[config.mk]
export PLATFORM = ihp-sg13g2
export DESIGN_NAME = bottling_line_ctrl
export DESIGN_NICKNAME = d
export VERILOG_FILES = /design/src/rtl/bottling_line_ctrl.sv
export SDC_FILE = /design/constraint.sdc
export NUM_CORES = 1
export LEC_CHECK = 0
export BUFFER_PORTS_ARGS = -buffer_cell sg13g2_buf_2
export CORE_MARGIN = 22
export CORE_UTILIZATION = 51
export CTS_CLUSTER_DIAMETER = 30
export CTS_CLUSTER_SIZE = 7
export DETAILED_ROUTE_END_ITERATION = 10
export PLACE_DENSITY = 0.78
export RECOVER_POWER = 50
export SYNTH_ARGS = -nofsm -noshare
export SYNTH_HDL_FRONTEND = slang
export SYNTH_SLANG_ARGS = --single-unit
[constraint.sdc]
create_clock -name clk -period 1.25 [get_ports clk]
set_clock_uncertainty 0.1 [all_clocks]
set_input_delay 0.125 -clock clk [delete_from_list [all_inputs] [get_ports clk]]
set_output_delay 0.125 -clock clk [all_outputs]
set_load 0.05 [all_outputs]
[src/rtl/bottling_line_ctrl.sv]
// Main sequencer for the bottling line: conveyor, fill, seal, QC, count/reject, with watchdogs and batch control.
// Latency: one clk from sampled inputs to the new state; all outputs are registered-state decodes.
// Backpressure: none; each stage waits on its station handshake, FILL/SEAL are watchdog-bounded, QC waits forever.
module bottling_line_ctrl #(
    parameter int FILL_TIMEOUT = 64,
    parameter int SEAL_TIMEOUT = 32,
    parameter int BATCH_SIZE   = 12,
    parameter int MAX_REJECTS  = 3,
    parameter int CNT_W        = 8,
    parameter int TMR_W        = 8
) (
    input  logic             clk,
    input  logic             reset,
    input  logic             start,
    input  logic             garrafa,
    input  logic             sensor_de_nivel,
    input  logic             ve_done,
    input  logic             qc_pass,
    input  logic             qc_fail,
    input  logic             fault_ack,
    output logic             motor,
    output logic             EV,
    output logic             pos_ve,
    output logic             controle_qualidade,
    output logic             count,
    output logic             Desc_signal,
    output logic             batch_done,
    output logic             idle,
    output logic             fault,
    output logic [1:0]       fault_code,
    output logic [CNT_W-1:0] good_count,
    output logic [CNT_W-1:0] reject_count
);

    // Compare constants sized to the registers they are compared against.
    localparam logic [TMR_W-1:0] FILL_LAST = TMR_W'(FILL_TIMEOUT - 1);
    localparam logic [TMR_W-1:0] SEAL_LAST = TMR_W'(SEAL_TIMEOUT - 1);
    localparam logic [CNT_W-1:0] LAST_GOOD = CNT_W'(BATCH_SIZE - 1);
    localparam logic [CNT_W-1:0] REJ_LIMIT = CNT_W'(MAX_REJECTS);

    localparam logic [1:0] FC_NONE = 2'b00;
    localparam logic [1:0] FC_FILL = 2'b01;
    localparam logic [1:0] FC_SEAL = 2'b10;
    localparam logic [1:0] FC_REJ  = 2'b11;

    typedef enum logic [2:0] {
        S_IDLE   = 3'd0,
        S_MOTOR  = 3'd1,
        S_FILL   = 3'd2,
        S_SEAL   = 3'd3,
        S_QC     = 3'd4,
        S_COUNT  = 3'd5,
        S_REJECT = 3'd6,
        S_FAULT  = 3'd7
    } state_t;

    state_t           state;
    state_t           state_nxt;
    logic [1:0]       fault_code_nxt;
    logic             start_q;
    logic [TMR_W-1:0] tmr;
    logic [CNT_W-1:0] rej_run;
    logic [CNT_W-1:0] rej_run_inc;

    logic start_rise;
    logic last_good;
    logic rej_limit;
    logic fill_expired;
    logic seal_expired;

    // start_q resets high so a start level held through reset is not seen as a rising edge.
    assign start_rise   = start & ~start_q;
    assign last_good    = (good_count == LAST_GOOD);
    assign rej_run_inc  = rej_run + 1'b1;
    assign rej_limit    = (rej_run_inc == REJ_LIMIT);
    assign fill_expired = (tmr == FILL_LAST);
    assign seal_expired = (tmr == SEAL_LAST);

    // Next-state and fault-cause selection; the operator abort wins over every other move in the running stages.
    always_comb begin
        state_nxt      = state;
        fault_code_nxt = fault_code;
        case (state)
            S_IDLE: begin
                if (start_rise) state_nxt = S_MOTOR;
            end
            S_MOTOR: begin
                if (!start)       state_nxt = S_IDLE;
                else if (garrafa) state_nxt = S_FILL;
            end
            S_FILL: begin
                if (!start) begin
                    state_nxt = S_IDLE;
                end else if (sensor_de_nivel) begin
                    state_nxt = S_SEAL;
                end else if (fill_expired) begin
                    state_nxt      = S_FAULT;
                    fault_code_nxt = FC_FILL;
                end
            end
            S_SEAL: begin
                if (!start) begin
                    state_nxt = S_IDLE;
                end else if (ve_done) begin
                    state_nxt = S_QC;
                end else if (seal_expired) begin
                    state_nxt      = S_FAULT;
                    fault_code_nxt = FC_SEAL;
                end
            end
            S_QC: begin
                // A good verdict wins if the station reports both at once.
                if (!start)       state_nxt = S_IDLE;
                else if (qc_pass) state_nxt = S_COUNT;
                else if (qc_fail) state_nxt = S_REJECT;
            end
            S_COUNT: begin
                state_nxt = last_good ? S_IDLE : S_MOTOR;
            end
            S_REJECT: begin
                if (rej_limit) begin
                    state_nxt      = S_FAULT;
                    fault_code_nxt = FC_REJ;
                end else begin
                    state_nxt = S_MOTOR;
                end
            end
            S_FAULT: begin
                if (fault_ack && !start) begin
                    state_nxt      = S_IDLE;
                    fault_code_nxt = FC_NONE;
                end
            end
            default: begin
                state_nxt      = S_IDLE;
                fault_code_nxt = FC_NONE;
            end
        endcase
    end

    // State, fault cause and registered start level.
    always_ff @(posedge clk or posedge reset) begin
        if (reset) begin
            state      <= S_IDLE;
            fault_code <= FC_NONE;
            start_q    <= 1'b1;
        end else begin
            state      <= state_nxt;
            fault_code <= fault_code_nxt;
            start_q    <= start;
        end
    end

    // Dwell timer: restarts on every state change, counts while the state holds.
    always_ff @(posedge clk or posedge reset) begin
        if (reset) begin
            tmr <= '0;
        end else if (state_nxt != state) begin
            tmr <= '0;
        end else begin
            tmr <= tmr + 1'b1;
        end
    end

    // Batch, reject and consecutive-reject bookkeeping, updated in the one-cycle COUNT/REJECT states.
    always_ff @(posedge clk or posedge reset) begin
        if (reset) begin
            good_count   <= '0;
            reject_count <= '0;
            rej_run      <= '0;
        end else begin
            case (state)
                S_COUNT: begin
                    rej_run    <= '0;
                    good_count <= last_good ? '0 : good_count + 1'b1;
                end
                S_REJECT: begin
                    rej_run <= rej_run_inc;
                    if (reject_count != '1) reject_count <= reject_count + 1'b1;
                end
                S_FAULT: begin
                    if (state_nxt == S_IDLE) rej_run <= '0;
                end
                default: begin
                end
            endcase
        end
    end

    // Moore output decodes; batch_done uses the pre-increment good count.
    assign motor              = (state == S_MOTOR);
    assign EV                 = (state == S_FILL);
    assign pos_ve             = (state == S_SEAL);
    assign controle_qualidade = (state == S_QC);
    assign count              = (state == S_COUNT);
    assign Desc_signal        = (state == S_REJECT);
    assign idle               = (state == S_IDLE);
    assign fault              = (state == S_FAULT);
    assign batch_done         = (state == S_COUNT) && last_good;

endmodule

==> flow_metrics.py, run 1 <==
metrics = {
    "outcome": {
        "outcome": "complete, but fails checks",
        "failed_checks": "negative setup slack",
    },
    "route": {
        "first_pass_iters": 4,
        "wl_per_cell_um": 21.8,
        "via_per_inst": 5.66,
        "remaining_drc_errors": 0,
        "drt_wl_total_um": 7310,
        "antenna_left": 0,
        "num_vias": 1901,
        "drt_iter0_markers": 62,
    },
    "sta": {
        "worst_pin_slew_ns": 0.224,
        "period_needed_ns": 1.35,
        "setup_violations": 12,
        "rsz0062_at_grt": "true",
        "slew_violations": 0,
        "clock.fmax_mhz": 740,
        "timing.hold.ws_ns": 0.118,
        "slew_headroom": 0.911,
        "post-route-worst-setup-slack_ns": -0.101,
        "drv_fanout": 0,
        "setup_tns_ns": -0.994,
        "hold_violations": 0,
        "fin_crit_sh": 1.08,
    },
    "cts": {
        "clockBufferDepth": 2,
        "numCtsBuffers": 9,
        "postCtsHoldBufs": 0,
        "root_buffer": "buf_4",
        "clock-sinks": 38,
        "htree_levels": 3,
        "cts_tree": "done",
        "clock_latency_ns": 0.22,
        "clk_pin_slew_ns": 0.04,
    },
    "floorplan": {
        "io_pins": 36,
        "rows": 22,
        "die_x_um": 129,
        "n_tap_cell": 0,
        "fp.coreArea_um2": 6990,
        "die_h_um": 129,
        "start_util": 0.522,
        "die_area_um2": 16500,
    },
    "min_path": {
        "min_path_type": "in -> reg",
    },
    "final_layout": {
        "fin_cells": 336,
        "area_delta_synth_final_pct": 36.3,
        "fin_area_um2": 4970,
        "fillers": 320,
        "drive_above_1_share": 0.295,
        "diodes": 0,
        "layout.nets": 341,
    },
    "global_route": {
        "antenna_found_initial": 0,
        "gr-total-overflow": 0,
        "grt_max_degree": 9,
        "grt_use_total": 0.0612,
        "grt_pass1_vias": 1903,
        "grt_pass1_wl_um": 11200,
    },
    "yosys": {
        "synth_simple_gate_area_share": 0.248,
        "synth_top_flop_cell": "dfrbpq_1",
        "synthMuxAreaShare": 0.00996,
        "synth.avg_cell_area_um2": 16.7,
        "netlist_instances": 218,
        "ys_seq_elements": 38,
        "yosysUniqueCellTypes": 31,
        "yosysWarnings": 1,
        "syn-num-nets": 227,
        "yosysSeqAreaShare": 0.511,
        "synth_area_um2": 3650,
        "synth_compound_area_frac": 0.110,
        "synth_comb_area_leader": "simple AND/OR/NAND/NOR gates",
        "synth_xor_area_frac": 0.0836,
    },
    "power": {
        "power_uw": 3010,
        "ir_drop_mv": 5.79,
        "p_per_area_nw_per_um2": 606,
        "switching_share": 0.214,
        "combPwrFrac": 0.187,
        "p_sw_uw": 644,
        "seqPwrFrac": 0.615,
        "clock_power_share": 0.198,
        "p_leak_uw": 0.164,
        "intPower_uw": 2360,
    },
    "critical_path": {
        "end_kind": "register",
        "cp.required_ns": 1.26,
        "crit_type": "reg -> reg",
        "crit_fanout": 8,
        "arrival_ns": 1.36,
        "crit_path_start_kind": "register",
    },
    "placed_design": {
        "dp_hpwl_um": 5240,
        "place_area_um2": 4380,
        "port_buffers": 35,
        "dp.cells": 305,
        "gp_congestion": 0.489,
    },
    "run": {
        "cap_violations": 0,
    },
}
## power by group through the flow
| stage | logic [µW] | clock network (µW) | registers (µW) |
|---|---|---|---|
| 2_1_floorplan | 224 | 0 | 1930 |
| 3_3_place_gp | 430 | 0 | 1860 |
| 3_5_place_dp | 436 | 0 | 1870 |
| 4_1_cts | 510 | 601 | 1850 |
| 5_1_grt | 608 | 659 | 1860 |
| 6_report | 563 | 595 | 1850 |
## state kept, by name, indices dropped and copies added (netlist names)
| signal | count |
|---|---|
| start_q | 1 |
| state | 3 |
| fault_code | 2 |
| reject_count | 8 |
| tmr | 8 |
| rej_run | 8 |
| good_count | 8 |
## layout make-up
class / count / area [µm²] / share of cell area
inverters: 10 / 65.3 / 0.0131
clock buffers: 13 / 160 / 0.0321
flip-flops and latches: 38 / 1880 / 0.379
multi-input cells: 163 / 1770 / 0.357
clock inverters: 2 / 10.9 / 0.00219
repair buffers: 110 / 1080 / 0.217
## worst max-delay path, cell delays in order (launching register included)
cell and delay (ns):
dfrbpq_1 0.19, and4_2 0.20, and3_2 0.16, and4_1 0.17, or4_2 0.12, xor2_1 0.14
buf_8 0.13, nor3_2 0.03
## synthesized netlist by cell type, drive strengths merged, types with 5 or more instances
cell type | n | share of area
inv | 10 | 0.016
nand2b | 7 | 0.017
o21ai | 21 | 0.052
xor2 | 6 | 0.024
nor3 | 12 | 0.030
a21o | 6 | 0.021
buf | 7 | 0.021
nand2 | 20 | 0.040
dfrbpq | 38 | 0.51
nand3 | 14 | 0.035
nand4 | 5 | 0.015
nor2b | 7 | 0.017
a21oi | 10 | 0.025
and2 | 7 | 0.017
nor2 | 14 | 0.028
xnor2 | 15 | 0.060
## what timing repair did
| action | CTS | global route |
|---|---|---|
| pin swaps | 11 | 10 |
| gates resized for setup | 22 | 21 |
| setup buffers | 10 | 8 |
| endpoints found under the setup margin | 18 | 29 |
| hold endpoints to repair | 0 | 0 |
## final timing paths
kind / from / end / cells after the start / slack (ns)
worst max-delay path: tmr[3]$_DFF_PP0_ / tmr[6]$_DFF_PP0_ / 7 / -0.10
max in group asynchronous: reset / good_count[7]$_DFFE_PP0P_ / 4 / 0.51
worst min register to register: reject_count[2]$_DFFE_PP0P_ / reject_count[2]$_DFFE_PP0P_ / 1 / 0.19
worst min-delay path: qc_pass / state[1]$_DFF_PP0_ / 4 / 0.12
worst max register to register: tmr[3]$_DFF_PP0_ / tmr[6]$_DFF_PP0_ / 7 / -0.10
min in group asynchronous: reset / tmr[2]$_DFF_PP0_ / 3 / 0.23
## kinds of logic after synthesis
logic type | count (synthesis)
AND/OR/NAND/NOR | 99
AO/OA/AOI/OAI | 41
flip-flops | 38
XOR/XNOR | 21
buffers and inverters | 17
multiplexers | 2
## placed cells by master (no fill, tap or decap), types with 3 or more instances in the layout
master,netlist,routed
a21o_1,6,6
a21oi_1,10,9
a22oi_1,4,4
and2_1,7,5
and4_2,2,3
buf_1,3,69
buf_2,2,31
buf_4,1,12
buf_8,1,10
dfrbpq_1,38,27
dfrbpq_2,0,11
inv_1,8,8
inv_2,2,3
nand2_1,20,15
nand2_2,0,5
nand2b_1,7,6
nand3_1,14,14
nand4_1,5,5
nor2_1,14,13
nor2b_1,7,6
nor3_2,0,10
o21ai_1,21,21
xnor2_1,15,15
xor2_1,6,6
## metrics by stage
step	utilization	setup slack (ns)
after floorplan	-	-0.0932
after global placement	0.628	-0.111
after CTS	0.686	-0.0564
final	0.711	-0.101
after global routing	0.711	-0.167
after detailed placement	0.628	-0.147
## layer usage
metal,routed length (µm),track usage,share of wire,vias up
Metal5,0,0,0,-
Metal4,188,0,0.026,0
Metal3,3090,0.0906,0.42,29
Metal1,-,-,-,1018
Metal2,4030,0.164,0.55,854
Note: power is estimated with default switching activity, not from simulation.
==> inputs of run 2 (changes only) <==
Settings changed: BUFFER_PORTS_ARGS -buffer_cell sg13g2_buf_2 to -buffer_cell sg13g2_buf_4, MAX_ROUTING_LAYER from default to Metal4, PLACE_DENSITY 0.78 to 0.81.
==> flow_metrics.py, run 2 (same netlist as run 1, synthesis figures left out) <==
metrics = {
    "route": {
        "remaining_drc_errors": 0,
        "wl_per_cell_um": 21.7,
        "drt_wl_total_um": 7420,
        "num_vias": 1941,
        "antenna_left": 0,
        "drt_iter0_markers": 104,
        "first_pass_iters": 4,
        "via_per_inst": 5.69,
    },
    "sta": {
        "worst_pin_slew_ns": 0.226,
        "post-route-worst-setup-slack_ns": -0.103,
        "fin_crit_sh": 1.08,
        "rsz0062_at_grt": "true",
        "clock.fmax_mhz": 739,
        "slew_headroom": 0.910,
        "setup_violations": 11,
        "period_needed_ns": 1.35,
        "drv_fanout": 0,
        "slew_violations": 0,
        "hold_violations": 0,
        "setup_tns_ns": -0.923,
    },
    "cts": {
        "clockBufferDepth": 2,
        "numCtsBuffers": 9,
        "htree_levels": 3,
        "root_buffer": "buf_4",
        "clk_pin_slew_ns": 0.04,
        "clock_latency_ns": 0.22,
        "cts_tree": "done",
        "clock-sinks": 38,
    },
    "final_layout": {
        "drive_above_1_share": 0.282,
        "fin_area_um2": 5080,
        "diodes": 0,
        "area_delta_synth_final_pct": 39.5,
        "layout.nets": 345,
        "layout_commonest_cell": "buf_1",
        "final_cell_mix": "buf_1 (73), buf_4 (38), dfrbpq_1 (28)",
    },
    "critical_path": {
        "cp.required_ns": 1.26,
        "crit_type": "reg -> reg",
        "crit_fanout": 8,
        "end_kind": "register",
        "crit_path_start_kind": "register",
        "arrival_ns": 1.36,
    },
    "placed_design": {
        "dp_hpwl_um": 5160,
        "place_area_um2": 4600,
        "port_buffers": 35,
        "gp_congestion": 0.607,
    },
    "global_route": {
        "grt_pass1_vias": 1901,
        "grt_pass1_wl_um": 11300,
        "grt_use_total": 0.0863,
        "antenna_found_initial": 0,
        "gr-total-overflow": 0,
        "grt_max_degree": 9,
    },
    "floorplan": {
        "fp.coreArea_um2": 6990,
        "die_area_um2": 16500,
        "rows": 22,
        "start_util": 0.522,
        "io_pins": 36,
        "n_tap_cell": 0,
        "die_x_um": 129,
        "die_h_um": 129,
    },
    "power": {
        "p_per_area_nw_per_um2": 595,
        "ir_drop_mv": 15.9,
        "p_leak_uw": 0.158,
    },
    "outcome": {
        "outcome": "complete, but fails checks",
        "failed_checks": "negative setup slack",
    },
    "min_path": {
        "min_path_type": "in -> reg",
    },
    "run": {
        "cap_violations": 0,
    },
}
run 2: cell types whose count changed in the layout (fill, tap and decap cells not counted), moves of 2 or more:
cell,change
nand2_2,-2
nor3_1,+3
nor2b_2,+2
buf_1,+4
nand2_1,+2
nor3_2,-3
buf_2,-24
nor2b_1,-2
buf_4,+26
run 2: worst paths after layout:
check,from,end,slack [ns],cells after the start
max,tmr[0]$_DFF_PP0_,tmr[0]$_DFF_PP0_,-0.10,8
min,start,start_q$_DFF_PP1_,0.13,2
max reg2reg,tmr[0]$_DFF_PP0_,tmr[0]$_DFF_PP0_,-0.10,8
min reg2reg,reject_count[2]$_DFFE_PP0P_,reject_count[2]$_DFFE_PP0P_,0.19,1
max in group asynchronous,reset,reject_count[7]$_DFFE_PP0P_,0.49,3
min in group asynchronous,reset,rej_run[3]$_DFFE_PP0P_,0.28,2
run 2: what timing repair did:
item / CTS / global route
hold buffers: 0 / 0
resized for setup: 13 / 20
endpoints found under the setup margin: 15 / 30
setup buffers: 6 / 14
pin swaps: 10 / 11
run 2: layout make-up:
| type | instances | area, µm² |
|---|---|---|
| multi-input cells | 163 | 1760 |
| inverters | 10 | 65.3 |
| clock buffers | 14 | 167 |
| repair buffers | 114 | 1200 |
| fillers | 312 | 1900 |
| clock inverters | 2 | 10.9 |
| flip-flops and latches | 38 | 1880 |
run 2: through the flow:
step / hold WS (ns) / worst slack, ns / utilization / power [µW] / cells
after floorplan: 0.114 / -0.0932 / - / 2150 / 218
after global placement: 0.176 / -0.0987 / 0.658 / 2320 / 305
after detailed placement: 0.182 / -0.135 / 0.658 / 2330 / 305
after CTS: 0.00450 / -0.0490 / 0.705 / 2980 / 327
after global routing: 0.123 / -0.178 / 0.728 / 3140 / 341
final: 0.130 / -0.103 / 0.728 / 3020 / 341
run 2: worst max-delay path, cell delays in order (launching register included):
cell	delay (ns)
dfrbpq_1	0.19
and4_2	0.19
and3_2	0.15
and4_1	0.16
buf_1	0.09
a22oi_1	0.11
nand3_1	0.07
buf_4	0.13
nor3_2	0.05
run 2: routing by layer:
| layer | global-route usage | vias up | wire [µm] |
|---|---|---|---|
| Metal1 | - | 1027 | - |
| Metal2 | 0.161 | 873 | 4160 |
| Metal3 | 0.0953 | 41 | 3080 |
| Metal4 | 0 | 0 | 181 |
| Metal5 | - | - | 0 |
run 2: power by group:
part	internal, µW	switching (µW)
sequential	1810	41.5
combinational	266	315
clock	313	283
==> inputs of run 3 (changes only) <==
Settings changed: RECOVER_POWER 50 to default.
==> flow_metrics.py, run 3 (same netlist as run 1, synthesis figures left out) <==
metrics = {
    "route": {
        "first_pass_iters": 4,
        "remaining_drc_errors": 0,
        "num_vias": 1960,
        "via_per_inst": 5.75,
        "antenna_left": 0,
        "drt_iter0_markers": 100,
        "drt_wl_total_um": 7430,
        "wl_per_cell_um": 21.8,
    },
    "power": {
        "ir_drop_mv": 15.9,
        "p_leak_uw": 0.158,
        "p_per_area_nw_per_um2": 592,
        "power_uw": 3040,
    },
    "critical_path": {
        "arrival_ns": 1.36,
        "regToRegStartpoint": "tmr[0]$_DFF_PP0_",
        "reg2reg_slack_ns": -0.10,
        "end_kind": "register",
        "crit_type": "reg -> reg",
        "r2r_end": "tmr[4]$_DFF_PP0_",
        "crit_fanout": 8,
        "cp.required_ns": 1.26,
        "reg2reg_depth": 7,
        "crit_path_start_kind": "register",
    },
    "sta": {
        "worst_pin_slew_ns": 0.183,
        "drv_fanout": 0,
        "timing.hold.ws_ns": 0.0246,
        "slew_violations": 0,
        "clock.fmax_mhz": 740,
        "hold_violations": 0,
        "period_needed_ns": 1.35,
        "setup_violations": 11,
        "fin_crit_sh": 1.08,
        "post-route-worst-setup-slack_ns": -0.101,
        "slew_headroom": 0.927,
        "rsz0062_at_grt": "true",
    },
    "floorplan": {
        "io_pins": 36,
        "die_area_um2": 16500,
        "n_tap_cell": 0,
        "die_h_um": 129,
        "fp.coreArea_um2": 6990,
        "rows": 22,
        "start_util": 0.522,
        "die_x_um": 129,
    },
    "outcome": {
        "outcome": "complete, but fails checks",
        "failed_checks": "negative setup slack",
    },
    "cts": {
        "clockBufferDepth": 2,
        "htree_levels": 3,
        "clock_latency_ns": 0.22,
        "cts_tree": "done",
        "root_buffer": "buf_4",
        "numCtsBuffers": 9,
        "clk_pin_slew_ns": 0.04,
        "clock-sinks": 38,
    },
    "final_layout": {
        "layout.nets": 345,
        "area_delta_synth_final_pct": 40.6,
        "fin_area_um2": 5120,
        "layout_commonest_cell": "buf_1",
        "fin_cells": 341,
        "final_cell_mix": "buf_1 (66), buf_4 (44), dfrbpq_1 (28)",
        "diodes": 0,
        "drive_above_1_share": 0.305,
    },
    "global_route": {
        "grt_pass1_vias": 1901,
        "gr-total-overflow": 0,
        "grt_use_total": 0.0863,
        "antenna_found_initial": 0,
        "grt_max_degree": 9,
        "grt_pass1_wl_um": 11300,
    },
    "placed_design": {
        "dp_slack_ns": -0.135,
        "dp_hpwl_um": 5160,
        "place_area_um2": 4600,
        "port_buffers": 35,
        "dp.cells": 305,
        "gp_congestion": 0.607,
    },
    "min_path": {
        "whs_endpoint": "start_q$_DFF_PP1_",
        "hold_start": "start",
        "min_path_type": "in -> reg",
        "min_path_cells": 2,
    },
    "run": {
        "cap_violations": 0,
    },
}
[run 3: cell count changes in the layout (fill, tap and decap cells not counted), sizes merged]
cell	delta
buf	+1
dlygate4sd2	-1
[run 3: worst max-delay path by stage]
stage | start | endpoint | slack [ns] | cells past startpoint
after CTS | good_count[1]$_DFFE_PP0P_ | tmr[6]$_DFF_PP0_ | -0.05 | 7
after global routing | tmr[0]$_DFF_PP0_ | tmr[0]$_DFF_PP0_ | -0.18 | 8
final | tmr[0]$_DFF_PP0_ | tmr[4]$_DFF_PP0_ | -0.10 | 7
after global placement | tmr[3]$_DFF_PP0_ | tmr[2]$_DFF_PP0_ | -0.1 | 6
after detailed placement | tmr[1]$_DFF_PP0_ | tmr[6]$_DFF_PP0_ | -0.13 | 6
after floorplan | good_count[0]$_DFFE_PP0P_ | tmr[0]$_DFF_PP0_ | -0.09 | 6
[run 3: cell type report]
class,count,area (µm²)
Inverter,10,65.3
Clock inverter,2,10.9
Fill cell,307,1860
Sequential cell,38,1880
Timing Repair Buffer,114,1240
Multi-Input combinational cell,163,1760
Clock buffer,14,167
[run 3: worst max-delay path, stage by stage (launching register included)]
cell and delay (ns):
dfrbpq_1 0.20, and4_2 0.20, and3_2 0.15, and4_1 0.16
or4_2 0.12, xor2_1 0.15, buf_8 0.13, nor3_2 0.04
[run 3: timing repair]
item | CTS | global route
gates resized for setup | 13 | 20
setup buffers | 6 | 14
endpoints found under the setup margin | 15 | 30
hold buffers | 0 | 0
pin swaps | 10 | 11
gates cloned | 0 | 0
[run 3: routing by layer]
metal / vias to the layer above / GRT usage / wire length [µm]
Metal3: 45 / 0.0953 / 3100
Metal2: 890 / 0.161 / 4140
Metal1: 1025 / - / -
Metal4: 0 / 0 / 189
Metal5: - / - / 0
[run 3: power by group]
part           internal (µW)  switching, µW  total [µW]
logic                    274            317         591
registers               1810           42.6        1850
clock network            313            283         596
total                   2390            642        3040
[run 3: per-stage QoR]
step                TNS (ns)  utilization
floorplan             -0.749            -
finish                -0.926        0.734
CTS                   -0.445        0.705
global route           -2.07        0.734
global placement      -0.844        0.658
detailed placement     -1.15        0.658
